<file path="config.mk">
export PLATFORM = ihp-sg13g2
export DESIGN_NAME = sram_controller
export DESIGN_NICKNAME = d
export VERILOG_FILES = /design/src/rtl/sram_pkg.sv /design/src/rtl/sram_wait_counter.sv /design/src/rtl/sram_controller.sv
export SDC_FILE = /design/constraint.sdc
export NUM_CORES = 1
export LEC_CHECK = 0
export CORE_MARGIN = 20
export CORE_UTILIZATION = 25
export CTS_CLUSTER_SIZE = 5
export DETAILED_ROUTE_END_ITERATION = 10
export DONT_BUFFER_PORTS = 1
export SYNTH_ARGS = -nofsm -noshare
export SYNTH_HDL_FRONTEND = slang
export SYNTH_SLANG_ARGS = --single-unit
</file>
<file path="constraint.sdc">
create_clock -name clk -period 4.7 [get_ports clk]
set_input_delay 0.235 -clock clk [delete_from_list [all_inputs] [get_ports clk]]
set_output_delay 0.235 -clock clk [all_outputs]
set_load 0.03 [all_outputs]
</file>
<file path="src/rtl/sram_pkg.sv">
// ---------------------------------------------------------------------------
// sram_pkg
// Shared types and widths for the 32-bit-over-16-bit SRAM controller.
//   sram_state_t  : access sequencer states (IDLE, LOW, HIGH, DONE)
//   SRAM_ADDR_W   : SRAM half-word address width
//   SRAM_DATA_W   : SRAM data bus width
//   WAIT_CNT_W    : width of the per-half wait counter (WAIT_CYCLES <= 15)
// ---------------------------------------------------------------------------
package sram_pkg;
    localparam int SRAM_ADDR_W = 18;
    localparam int SRAM_DATA_W = 16;
    localparam int WAIT_CNT_W  = 4;

    typedef enum logic [1:0] {
        IDLE = 2'd0,
        LOW  = 2'd1,
        HIGH = 2'd2,
        DONE = 2'd3
    } sram_state_t;
endpackage

</file>
<file path="src/rtl/sram_wait_counter.sv">
// ---------------------------------------------------------------------------
// sram_wait_counter
// Counts cycles spent in the current SRAM half-access.
//   clk, rst : clock, asynchronous active-high reset
//   clear    : restart from 0 on the next edge (driven on every state change)
//   limit    : terminal count (WAIT_CYCLES-1)
//   expired  : high while the count equals limit, i.e. the last wait cycle
// ---------------------------------------------------------------------------
module sram_wait_counter
    import sram_pkg::*;
(
    input  logic                  clk,
    input  logic                  rst,
    input  logic                  clear,
    input  logic [WAIT_CNT_W-1:0] limit,
    output logic                  expired
);
    logic [WAIT_CNT_W-1:0] cnt;

    assign expired = (cnt == limit);

    // Saturates at limit so an idle controller never wraps the counter.
    always_ff @(posedge clk or posedge rst) begin
        if (rst)
            cnt <= '0;
        else if (clear)
            cnt <= '0;
        else if (!expired)
            cnt <= cnt + 1'b1;
    end
endmodule

</file>
<file path="src/rtl/sram_controller.sv">
// ---------------------------------------------------------------------------
// sram_controller
// Bridges 32-bit MEM-stage loads/stores onto a 16-bit asynchronous SRAM as
// two half-word accesses (low half at {idx,0}, high half at {idx,1}), each
// lasting WAIT_CYCLES clocks. ready low freezes the pipeline.
//
// Ports:
//   clk, rst          : clock, asynchronous active-high reset
//   wr_en, rd_en      : store / load request, held until ready (both = store)
//   address           : byte address, word index = address[18:2]
//   write_data        : store data
//   read_data         : load data, held until the next load completes
//   ready             : access complete or idle
//   sram_addr         : SRAM half-word address
//   sram_dq_out/oe    : write data and bus drive enable
//   sram_dq_in        : data from SRAM
//   sram_we_n         : write strobe, active low
//
// Optional feature: define SRAM_POSTED_WRITE_EN to post stores (ready in the
// accept cycle, no DONE state); a request arriving while the posted store is
// still on the bus stalls and is taken in the following IDLE cycle.
// ---------------------------------------------------------------------------
module sram_controller
    import sram_pkg::*;
#(
    parameter int WAIT_CYCLES = 1
) (
    input  logic                   clk,
    input  logic                   rst,
    input  logic                   wr_en,
    input  logic                   rd_en,
    input  logic [31:0]            address,
    input  logic [31:0]            write_data,
    output logic [31:0]            read_data,
    output logic                   ready,
    output logic [SRAM_ADDR_W-1:0] sram_addr,
    output logic [SRAM_DATA_W-1:0] sram_dq_out,
    output logic                   sram_dq_oe,
    input  logic [SRAM_DATA_W-1:0] sram_dq_in,
    output logic                   sram_we_n
);
    localparam logic [WAIT_CNT_W-1:0] WAIT_LIMIT = WAIT_CNT_W'(WAIT_CYCLES - 1);

    sram_state_t            state, state_next;
    logic                   op_wr;
    logic [SRAM_ADDR_W-2:0] idx;
    logic [31:0]            wdata;
    logic                   req;
    logic                   cnt_clear;
    logic                   cnt_expired;
    logic                   addr_unused;

    assign req         = wr_en | rd_en;
    assign addr_unused = &{1'b0, address[31:19], address[1:0]};

    sram_wait_counter u_wait (
        .clk     (clk),
        .rst     (rst),
        .clear   (cnt_clear),
        .limit   (WAIT_LIMIT),
        .expired (cnt_expired)
    );

    always_ff @(posedge clk or posedge rst) begin
        if (rst) begin
            state     <= IDLE;
            op_wr     <= 1'b0;
            idx       <= '0;
            wdata     <= '0;
            read_data <= '0;
        end else begin
            state <= state_next;
            if (state == IDLE && req) begin
                op_wr <= wr_en;
                idx   <= address[18:2];
                wdata <= write_data;
            end
            if (!op_wr && cnt_expired) begin
                if (state == LOW)
                    read_data[15:0]  <= sram_dq_in;
                else if (state == HIGH)
                    read_data[31:16] <= sram_dq_in;
            end
        end
    end

    always_comb begin
        state_next  = state;
        ready       = 1'b0;
        sram_addr   = '0;
        sram_dq_out = '0;
        sram_dq_oe  = 1'b0;
        sram_we_n   = 1'b1;

        case (state)
            IDLE: begin
                ready = !req;
`ifdef SRAM_POSTED_WRITE_EN
                if (wr_en)
                    ready = 1'b1;
`endif
                if (req)
                    state_next = LOW;
            end
            LOW: begin
                sram_addr = {idx, 1'b0};
                if (op_wr) begin
                    sram_dq_out = wdata[15:0];
                    sram_dq_oe  = 1'b1;
                    sram_we_n   = 1'b0;
                end
                if (cnt_expired)
                    state_next = HIGH;
            end
            HIGH: begin
                sram_addr = {idx, 1'b1};
                if (op_wr) begin
                    sram_dq_out = wdata[31:16];
                    sram_dq_oe  = 1'b1;
                    sram_we_n   = 1'b0;
                end
                if (cnt_expired) begin
`ifdef SRAM_POSTED_WRITE_EN
                    state_next = op_wr ? IDLE : DONE;
`else
                    state_next = DONE;
`endif
                end
            end
            DONE: begin
                ready      = 1'b1;
                state_next = IDLE;
            end
            default: state_next = IDLE;
        endcase

`ifdef SRAM_POSTED_WRITE_EN
        // The pipeline already moved past a posted store; only a new request stalls.
        if ((state == LOW || state == HIGH) && op_wr)
            ready = !req;
`endif

        // Restart the wait count on every state entry.
        cnt_clear = (state_next != state) || (state == IDLE) || (state == DONE);
    end
endmodule

</file>
---- Word level (Yosys, flattened, before mapping) ----
Index checks and enable logic that the tools add are counted.
Widths: inputs -> output; s select.
word-level totals
  bits in registers ....................... 88
  word-level logic and storage cells ...... 41
  input bits .............................. 84
  output and inout port bits .............. 69
operators by class
  $add $sub $neg .......................... 1
  eq/ne operators ......................... 5
  bitwise operators ....................... 2
  reduce and logical (&&, ||, !) cells .... 11
  mux-type cells .......................... 15
operators by type and width
  operator             number
  $pmux 18 s2          1
  $mux 16              2
  $pmux 16 s2          1
  $mux 4               2
  $pmux 2 s4           1
  $mux 2               3
  $add 4x1->4 const B  1
  $eq 2x2->1 const B   2
  $logic_not 4->1      1
  $mux 1               4
  $reduce_and 3->1     1
  $eq 2x1->1 const B   1
  $logic_and 1x1->1    2
  $logic_not 1->1      2
  $logic_not 2->1      1
  $logic_or 1x1->1     2
  $ne 2x2->1           1
  $ne 2x2->1 const B   1
  $pmux 1 s2           1
  $reduce_and 2->1     1
  $reduce_or 2->1      1
  $not 1->1            1
  $or 1x1->1           1

---- Depth between registers and ports, before layout ----
Gate-level depths: netlist of run 1.
  word-level depth ........................ 7
  depth in mapped cells ................... 5

---- By module ----
Synthesis of run 1 repeated with hierarchy kept, for this count alone.
unflattened totals
  cell total of the unflattened synthesis .. 279
  area, all modules ....................... 7,064.7 um^2
modules (own cells, without submodules)
  module             cells each  area each (um^2)  instances
  sram_controller    252         6,614.7           1
  sram_wait_counter  27          450.0             1

---- Worst setup path after synthesis of run 1 ----
Ideal clock, no wire load.
  path kind ............................... reg-to-output
  from .................................... register state[0]
  to ...................................... output port sram_dq_out[10]
  required time ........................... 4.465 ns
  arrival time ............................ 1.064 ns
  slack ................................... 3.401 ns
  stages on the path, launching flop included .. 6
  path through ............................ dfrbpq_1 > nand2b_2 > inv_1 > buf_1 > a22oi_1 > nor2b_1
between the ends
  word-level cells in the longest chain between the ends .. 2
  elaborated cells on any way between the ends .. 3
RTL lines
  element                                   line                   RTL
  from (decl)                               sram_controller.sv:44  sram_state_t state, state_next;
  from (signal assigned)                    sram_controller.sv:72  state <= state_next;
  $eq 2x2->1 or $eq 2x1->1 (tied branches)  sram_controller.sv:95  case (state)
  $pmux 16 s2 *                             sram_controller.sv:95
  to (decl)                                 sram_controller.sv:37  output logic [SRAM_DATA_W-1:0] sram_dq_out,
Mark *: on every way between the ends. The rest lies on a longest branch, timed or not.

---- Worst setup path after layout of run 1 ----
  from .................................... register state[0]
  to ...................................... output port sram_dq_out[14]
Same word-level chain as after synthesis.

==> results.toml, run 1 <==
[run_status]
status = "finished, violations left"
violations = "fanout limit"

[sta]
hold_violations = 0
slew_headroom_pct = 86.4
fin_crit_ns = 1.97
finalClockSkew_ns = 0.00598
clock.fmax_mhz = 507
fin_tns_setup_ns = 0
setup-violations-final = 0
finalMaxSlewViolations = 0
drv_fanout = 1
period_share_pct = 42.0
worst_slew_pin_slew_ns = 0.341
rsz0062_at_grt = "false"

[pwr]
p_clk_share_pct = 22.3
swShare_pct = 28.0
p_seq_share_pct = 53.3
combPwrFrac_pct = 24.3
irDropWorstVdd_mv = 2.17
finalPower_mw = 3.37
powerDensity_mw_per_mm2 = 443
p_sw_mw = 0.943
leakagePower_nw = 1200
internal_power_mw = 2.43

[place]
placed_area_mm2 = 0.00681
port_buffers = 0
place_congestion = 0.582
dpl.hpwl_um = 11100
dp.cells = 281

[detailed_routing]
num_vias = 2031
routedWlPerCell_um = 44.5
ant_nets = 0
drt_pass1_iterations = 4
vias_per_cell = 6.64
routed_wl_um = 13600
route.detailed.drc = 0
drtIter0Drc = 40

[global_routing]
grt_overflow = 0
antenna_found_initial = 0
gr-usage-all-layers_pct = 4.53
grt_start_max_net_pins = 17
grt_pass1_vias = 2355
grt_first_pass_wirelength_um = 19600

[cts]
cts_buffer_depth = 2
insertion_delay_ns = 0.30
cts-buffers-inserted = 17
cts_resized = 0
htree_levels = 4
ctsHoldBuffers = 0
cts_sinks = 88
clock-root-buffer = "buf_8"
clkTransAtPathRegs_ns = 0.03
cts_tree = "built"
cts_setup_buffers = 0

[die]
io_pins = 153
initial_utilization_pct = 25.8
die_area_mm2 = 0.0416
rows = 42
die_h_um = 204
nWellTaps = 0
core-area_mm2 = 0.0260
die_w_um = 204

[layout]
fin_nets = 384
antenna_cells = 0
syn_to_final_growth_pct = 13.3
final_area_mm2 = 0.00760
drive_above_1_share_pct = 6.86
final_cell_count_no_fill = 306
fillCellCount = 1668

[critical_path]
worst_r2r_path_depth = 5
crit_path_end_kind = "primary output"
cp_max_fo = 8
crit_required_ns = 4.47
reg2reg_to = "wdata[25]$_DFFE_PP0P_"
crit_arrival_ns = 1.74
regToRegStartpoint = "state[0]$_DFF_PP0_"
crit_type = "flip-flop to primary output"
rrSetupSlack_ns = 3.06
start_kind = "flip-flop"

[min_path]
min_to = "wdata[19]$_DFFE_PP0P_"
holdPathStages = 1
hold_class = "input port to flip-flop"
hp-start = "write_data[19]"

[synthesis]
ys_ff_latch = 88
synth_cells = 262
yosysUniqueCellTypes = 22
netlist_area_mm2 = 0.00671
ys_seq_area_share_pct = 64.2
ys_warn_count = 1
syn_area_per_cell_um2 = 25.6
synth_fp_nets = 346

[flow_run]
drv_cap = 0
==> cell families after synthesis <==
group	share of synthesized area [%]
flops	64.2
mux	22.4
simple gates	7.43
compound gates	2.91
buf+inv	2.35
xor+xnor	0.649
==> cells in the final DEF (no fill, tap or decap), drive strengths merged <==
master | synthesis | final
mux2 | 83 | 83
or4 | 1 | 1
a21o | 1 | 1
nor2b | 17 | 17
nor4 | 1 | 1
nand2b | 3 | 3
a22oi | 16 | 16
o21ai | 1 | 1
dfrbpq | 88 | 88
nor3 | 4 | 4
nand3 | 1 | 1
inv | 3 | 11
nand2 | 3 | 3
xnor2 | 1 | 1
xor2 | 2 | 2
buf | 14 | 50
and2 | 18 | 18
nor2 | 5 | 5
==> Yosys cell counts (all sizes together) <==
master / n / area share [%]
a21o: 1 / 0.19
a22oi: 16 / 2.6
and2: 18 / 2.4
buf: 14 / 2.1
dfrbpq: 88 / 64
inv: 3 / 0.24
mux2: 83 / 22
nand2: 3 / 0.32
nand2b: 3 / 0.57
nand3: 1 / 0.14
nor2: 5 / 0.54
nor2b: 17 / 2.3
nor3: 4 / 0.76
nor4: 1 / 0.16
o21ai: 1 / 0.14
or4: 1 / 0.22
xnor2: 1 / 0.22
xor2: 2 / 0.43
==> registers in the layout, summed over array words and instances (netlist names) <==
register and count:
idx 17, read_data 32, u_wait.cnt 4, state 2, op_wr 1, wdata 32
==> worst max path at each step <==
stage	start	slack, ns	to	depth (start not counted)
after global routing	state[0]$_DFF_PP0_	2.58	sram_dq_out[14]	6
after detailed placement	rst	2.93	wdata[2]$_DFFE_PP0P_	6
final	state[0]$_DFF_PP0_	2.73	sram_dq_out[14]	6
after global placement	rst	2.97	wdata[2]$_DFFE_PP0P_	6
after floorplan	rst	2.74	idx[0]$_DFFE_PP0P_	1
after CTS	state[0]$_DFF_PP0_	2.70	sram_dq_out[10]	6
==> power by group through the flow <==
stage / Sequential [mW] / Combinational, mW / Clock [mW]
final: 1.80 / 0.821 / 0.753
after global routing: 1.83 / 0.891 / 0.795
after CTS: 1.81 / 0.834 / 0.764
after detailed placement: 1.81 / 0.832 / 0
after global placement: 1.81 / 0.821 / 0
after floorplan: 1.74 / 0.710 / 0
==> through the flow <==
step	utilization (%)	hold slack [ns]	worst slack [ns]
6_report	29.3	0.0617	2.73
5_1_grt	29.3	0.0224	2.58
4_1_cts	29.3	0.0283	2.70
3_5_place_dp	26.2	0.310	2.93
3_3_place_gp	26.2	0.301	2.97
2_1_floorplan	-	0.285	2.74
==> worst max-delay path: stages, from the launching register on <==
cell,delay (ns)
dfrbpq_1,0.22
nand2b_2,0.17
inv_1,0.13
buf_1,0.27
buf_1,0.24
a22oi_1,0.13
nor2b_1,0.28
==> routing by layer <==
layer,vias to the layer above,wire (um),track usage (%)
Metal4,0,69,0
Metal5,-,0,0
Metal1,1073,-,-
Metal2,947,6240,9.48
Metal3,11,7320,8.67
==> final cells by class <==
class                      count  area [um^2]  share of cell area, %
clock inverter                 8         43.5                  0.573
sequential                    88         4310                   56.7
inverter                       3         16.3                  0.215
timing repair buffer          33          240                   3.15
multi-input combinational    157         2240                   29.5
clock buffer                  17          749                   9.85
(Power assumes the default switching activity.)
==> run 2, diff against run 1 <==
clock period = 1.7 ns   (was 4.7 ns; I/O delays follow)
==> results.toml, run 2 (same netlist as run 1, synthesis figures left out) <==
[sta]
rsz0062_at_grt = "false"
hold_violations = 0
finalClockSkew_ns = 0.00664
clock.fmax_mhz = 644
slew_headroom_pct = 87.0
setup-violations-final = 0
fin_crit_ns = 1.55
fin_tns_setup_ns = 0
worst_slew_pin_slew_ns = 0.325
period_share_pct = 91.3
drv_fanout = 1
finalMaxSlewViolations = 0

[detailed_routing]
num_vias = 2348
route.detailed.drc = 0
vias_per_cell = 6.07
dr_wl_metal3_um = 7620
drtIter0Drc = 54
routed_wl_um = 15200
drt_pass1_iterations = 4
wl_metal2_um = 7540
metal4_length_um = 59
routedWlPerCell_um = 39.3
ant_nets = 0

[layout]
fillCellCount = 1593
final_common_cell = "dfrbpq_1"
drive_above_1_share_pct = 9.30
final_core_util_pct = 34.2
fin_nets = 465
multi_input_comb_area_mm2 = 0.00226
final_cell_mix = "dfrbpq_1, mux2_1, dlygate4sd3_1, buf_1, and2_1"
reg.largest.list = "read_data (32), wdata (32), idx (17)"
ff_latch_area_mm2 = 0.00431
final_area_mm2 = 0.00888
antenna_cells = 0
final_cell_count_no_fill = 387
syn_to_final_growth_pct = 32.3

[cts]
cts_buffer_depth = 2
cts_sinks = 88
insertion_delay_ns = 0.30
clock-root-buffer = "buf_8"
htree_levels = 4
cts_setup_buffers = 0
clkTransAtPathRegs_ns = 0.03
cts_tree = "built"
cts-buffers-inserted = 17

[place]
port_buffers = 0
placed_area_mm2 = 0.00698
dpl.hpwl_um = 11400
place_congestion = 0.567
dp.cells = 295

[die]
rows = 42
die_w_um = 204
die_h_um = 204
initial_utilization_pct = 25.8
io_pins = 153
nWellTaps = 0
core-area_mm2 = 0.0260
die_area_mm2 = 0.0416

[critical_path]
cp_slowest_cell = "dfrbpq_1"
cp_max_fo = 8
crit_type = "flip-flop to primary output"
crit_family = "buffers and inverters"
crit_path_frequent_cell = "buf_1"
crit_chain = "nand2b_2 > inv_1 > buf_1 > a22oi_1 > nor2b_1 > buf_1"
crit_required_ns = 1.62
crit_path_end_kind = "primary output"
crit_arrival_ns = 1.47
cp_num_buf_inv = 3
start_kind = "flip-flop"
critPathMaxStageDelay_ns = 0.22

[pwr]
powerDensity_mw_per_mm2 = 1080
leakagePower_nw = 1150
finalPower_mw = 9.62
irDropWorstVdd_mv = 8.03

[global_routing]
grt_pass1_vias = 2742
gr-usage-all-layers_pct = 5.02
antenna_found_initial = 0
grt_overflow = 0
grt_first_pass_wirelength_um = 22400
grt_start_max_net_pins = 17

[flow_run]
drv_cap = 0

[min_path]
hold_class = "input port to flip-flop"

[run_status]
violations = "fanout limit"
status = "finished, violations left"
## run 2: cell count changes in the layout (fill, tap and decap cells not counted)
| cell | previous run | this run |
|---|---|---|
| buf_4 | 0 | 1 |
| nor2b_1 | 17 | 13 |
| inv_1 | 11 | 10 |
| buf_2 | 0 | 6 |
| nor2b_2 | 0 | 4 |
| dlygate4sd3_1 | 0 | 67 |
| buf_8 | 1 | 4 |
| buf_1 | 33 | 37 |
| inv_2 | 0 | 1 |
## run 2: path summary, 6_finish.rpt
path	from	to	slack, ns	depth (start not counted)
setup / recovery	state[0]$_DFF_PP0_	sram_dq_out[1]	0.15	6
hold / removal	rd_en	idx[15]$_DFFE_PP0P_	0.18	4
setup reg to reg	state[1]$_DFF_PP0_	idx[9]$_DFFE_PP0P_	0.33	5
hold reg to reg	wdata[12]$_DFFE_PP0P_	wdata[12]$_DFFE_PP0P_	0.32	1
max in group asynchronous	rst	u_wait.cnt[3]$_DFF_PP0_	0.70	5
min in group asynchronous	rst	read_data[19]$_DFFE_PP0P_	0.39	2
## run 2: cell type report
type | count | area share [%]
clock buffers | 17 | 8.44
clock inverters | 8 | 0.490
inverters | 3 | 0.204
multi-input cells | 157 | 25.4
flip-flops and latches | 88 | 48.5
repair buffers | 114 | 16.9
## run 2: tightest hold or removal path, cell delays in order
cell    delay (ns)
nor2_1        0.05
nor3_1        0.07
buf_1         0.11
mux2_1        0.10
## run 2: metrics by stage
stage / setup WS (ns) / hold WS (ns)
floorplan: 0.537 / 0.214
global placement: 0.313 / 0.215
detailed placement: 0.255 / 0.215
CTS: 0.0851 / 0.191
global route: 0.000184 / 0.188
finish: 0.148 / 0.179
## run 2: repair_timing
item / in CTS / in global routing
endpoints found under the hold margin: 83 / 0
endpoints found under the setup margin: 0 / 5
hold buffers: 67 / 0
gates resized for setup: 0 / 4
## run 2: report_power, final
part	total, mW	internal [mW]	switching, mW
registers	4.99	4.20	0.792
clock network	2.08	1.42	0.660
logic	2.55	1.30	1.25
total	9.62	6.91	2.70
## run 2: routing by layer
metal,GRT usage (%),share of wire [%],vias to the layer above
Metal3,8.63,50,12
Metal2,11.8,50,1100
Metal1,-,-,1236
Metal4,0,0.39,0
Metal5,0,0,-
==> run 3, diff against run 2 <==
clock period = 1.55 ns   (was 1.7 ns; I/O delays follow)
==> results.toml, run 3 (same netlist as run 1, synthesis figures left out) <==
[run_status]
status = "finished, violations left"
violations = "fanout limit"

[flow_run]
drv_cap = 0

[pwr]
finalPower_mw = 10.7
irDropWorstVdd_mv = 5.27
powerDensity_mw_per_mm2 = 1180
leakagePower_nw = 1150

[layout]
fin_nets = 471
reg.largest.list = "read_data (32), wdata (32), idx (17)"
fillCellCount = 1555
antenna_cells = 0
syn_to_final_growth_pct = 34.9
final_common_cell = "dfrbpq_1"
final_cell_mix = "dfrbpq_1, mux2_1, dlygate4sd3_1, buf_1, and2_1"
drive_above_1_share_pct = 11.2

[sta]
fin_tns_setup_ns = 0
drv_fanout = 1
setup-violations-final = 0
fin_crit_ns = 1.40
worst_slew_pin_slew_ns = 0.298
finalMaxSlewViolations = 0
clock.fmax_mhz = 712
rsz0062_at_grt = "false"
finalClockSkew_ns = 0.00521
slew_headroom_pct = 88.1
whs_ns = 0.114
hold_violations = 0
period_share_pct = 90.6

[critical_path]
start_kind = "flip-flop"
crit_required_ns = 1.47
crit_arrival_ns = 1.33
cp_max_fo = 7
crit_path_end_kind = "primary output"
crit_type = "flip-flop to primary output"

[min_path]
hold_class = "input port to asynchronous set/reset pin"

[die]
initial_utilization_pct = 25.8
rows = 42
core-area_mm2 = 0.0260
io_pins = 153
die_w_um = 204
die_h_um = 204
die_area_mm2 = 0.0416
nWellTaps = 0

[global_routing]
grt_overflow = 0
grt_first_pass_wirelength_um = 22000
antenna_found_initial = 0
grt_start_max_net_pins = 17
gr-usage-all-layers_pct = 4.89
grt_pass1_vias = 2768

[detailed_routing]
routedWlPerCell_um = 38.2
num_vias = 2398
dr_wl_metal3_um = 7630
drtIter0Drc = 60
drt_pass1_iterations = 3
routed_wl_um = 15000
wl_metal2_um = 7350
vias_per_cell = 6.10
ant_nets = 0
metal4_length_um = 19
route.detailed.drc = 0

[cts]
cts_tree = "built"
insertion_delay_ns = 0.30
cts-buffers-inserted = 17
clkTransAtPathRegs_ns = 0.03
cts_buffer_depth = 2
cts_setup_buffers = 0
htree_levels = 4
cts_sinks = 88
clock-root-buffer = "buf_8"

[place]
place_congestion = 0.568
port_buffers = 0
dpl.hpwl_um = 11400
run 3: power breakdown:
part | internal (mW) | switching [mW]
Clock | 1.56 | 0.716
Combinational | 1.59 | 1.39
Sequential | 4.60 | 0.856
Total | 7.75 | 2.97
run 3: critical path, stage by stage (launching register included):
cell	delay [ns]
dfrbpq_1	0.22
nand2b_2	0.18
inv_2	0.11
buf_1	0.18
a22oi_1	0.11
nor2b_1	0.12
buf_8	0.12
run 3: stage by stage:
stage | instance area (um^2) | setup WS, ns | util, % | instances
after floorplan | 6720 | 0.387 | - | 262
after global placement | 7170 | 0.275 | 27.6 | 302
after detailed placement | 7170 | 0.228 | 27.6 | 302
after CTS | 9040 | 0.0347 | 34.8 | 393
after global routing | 9060 | 0.0139 | 34.9 | 393
final | 9060 | 0.146 | 34.9 | 393
run 3: repair_timing:
item                                    in CTS  in global routing
hold endpoints to repair                    82                  0
hold buffers                                66                  0
endpoints found under the setup margin       0                 20
gates resized for setup                      0                  6
run 3: worst paths after layout:
check | startpoint | end | slack, ns | cells past startpoint
setup / recovery | state[0]$_DFF_PP0_ | sram_dq_out[13] | 0.15 | 6
hold / removal | rst | read_data[20]$_DFFE_PP0P_ | 0.11 | 2
setup reg to reg | u_wait.cnt[0]$_DFF_PP0_ | read_data[7]$_DFFE_PP0P_ | 0.27 | 4
hold reg to reg | wdata[18]$_DFFE_PP0P_ | wdata[18]$_DFFE_PP0P_ | 0.32 | 1
max in group asynchronous | rst | u_wait.cnt[3]$_DFF_PP0_ | 1.07 | 3
min in group clk | rd_en | idx[15]$_DFFE_PP0P_ | 0.19 | 4
run 3: routing by layer:
layer / global-route usage, % / part of all wire [%] / vias up
Metal5: 0 / 0 / -
Metal3: 8.88 / 51 / 10
Metal2: 10.9 / 49 / 1138
Metal4: 0 / 0.13 / 0
Metal1: - / - / 1250
run 3: final cells by class:
cell class,count,area (um^2),share of cell area (%)
multi-input combinational,157,2260,25.0
timing repair buffer,120,1670,18.5
inverter,3,20.0,0.220
clock buffer,17,749,8.27
clock inverter,8,43.5,0.481
sequential,88,4310,47.6
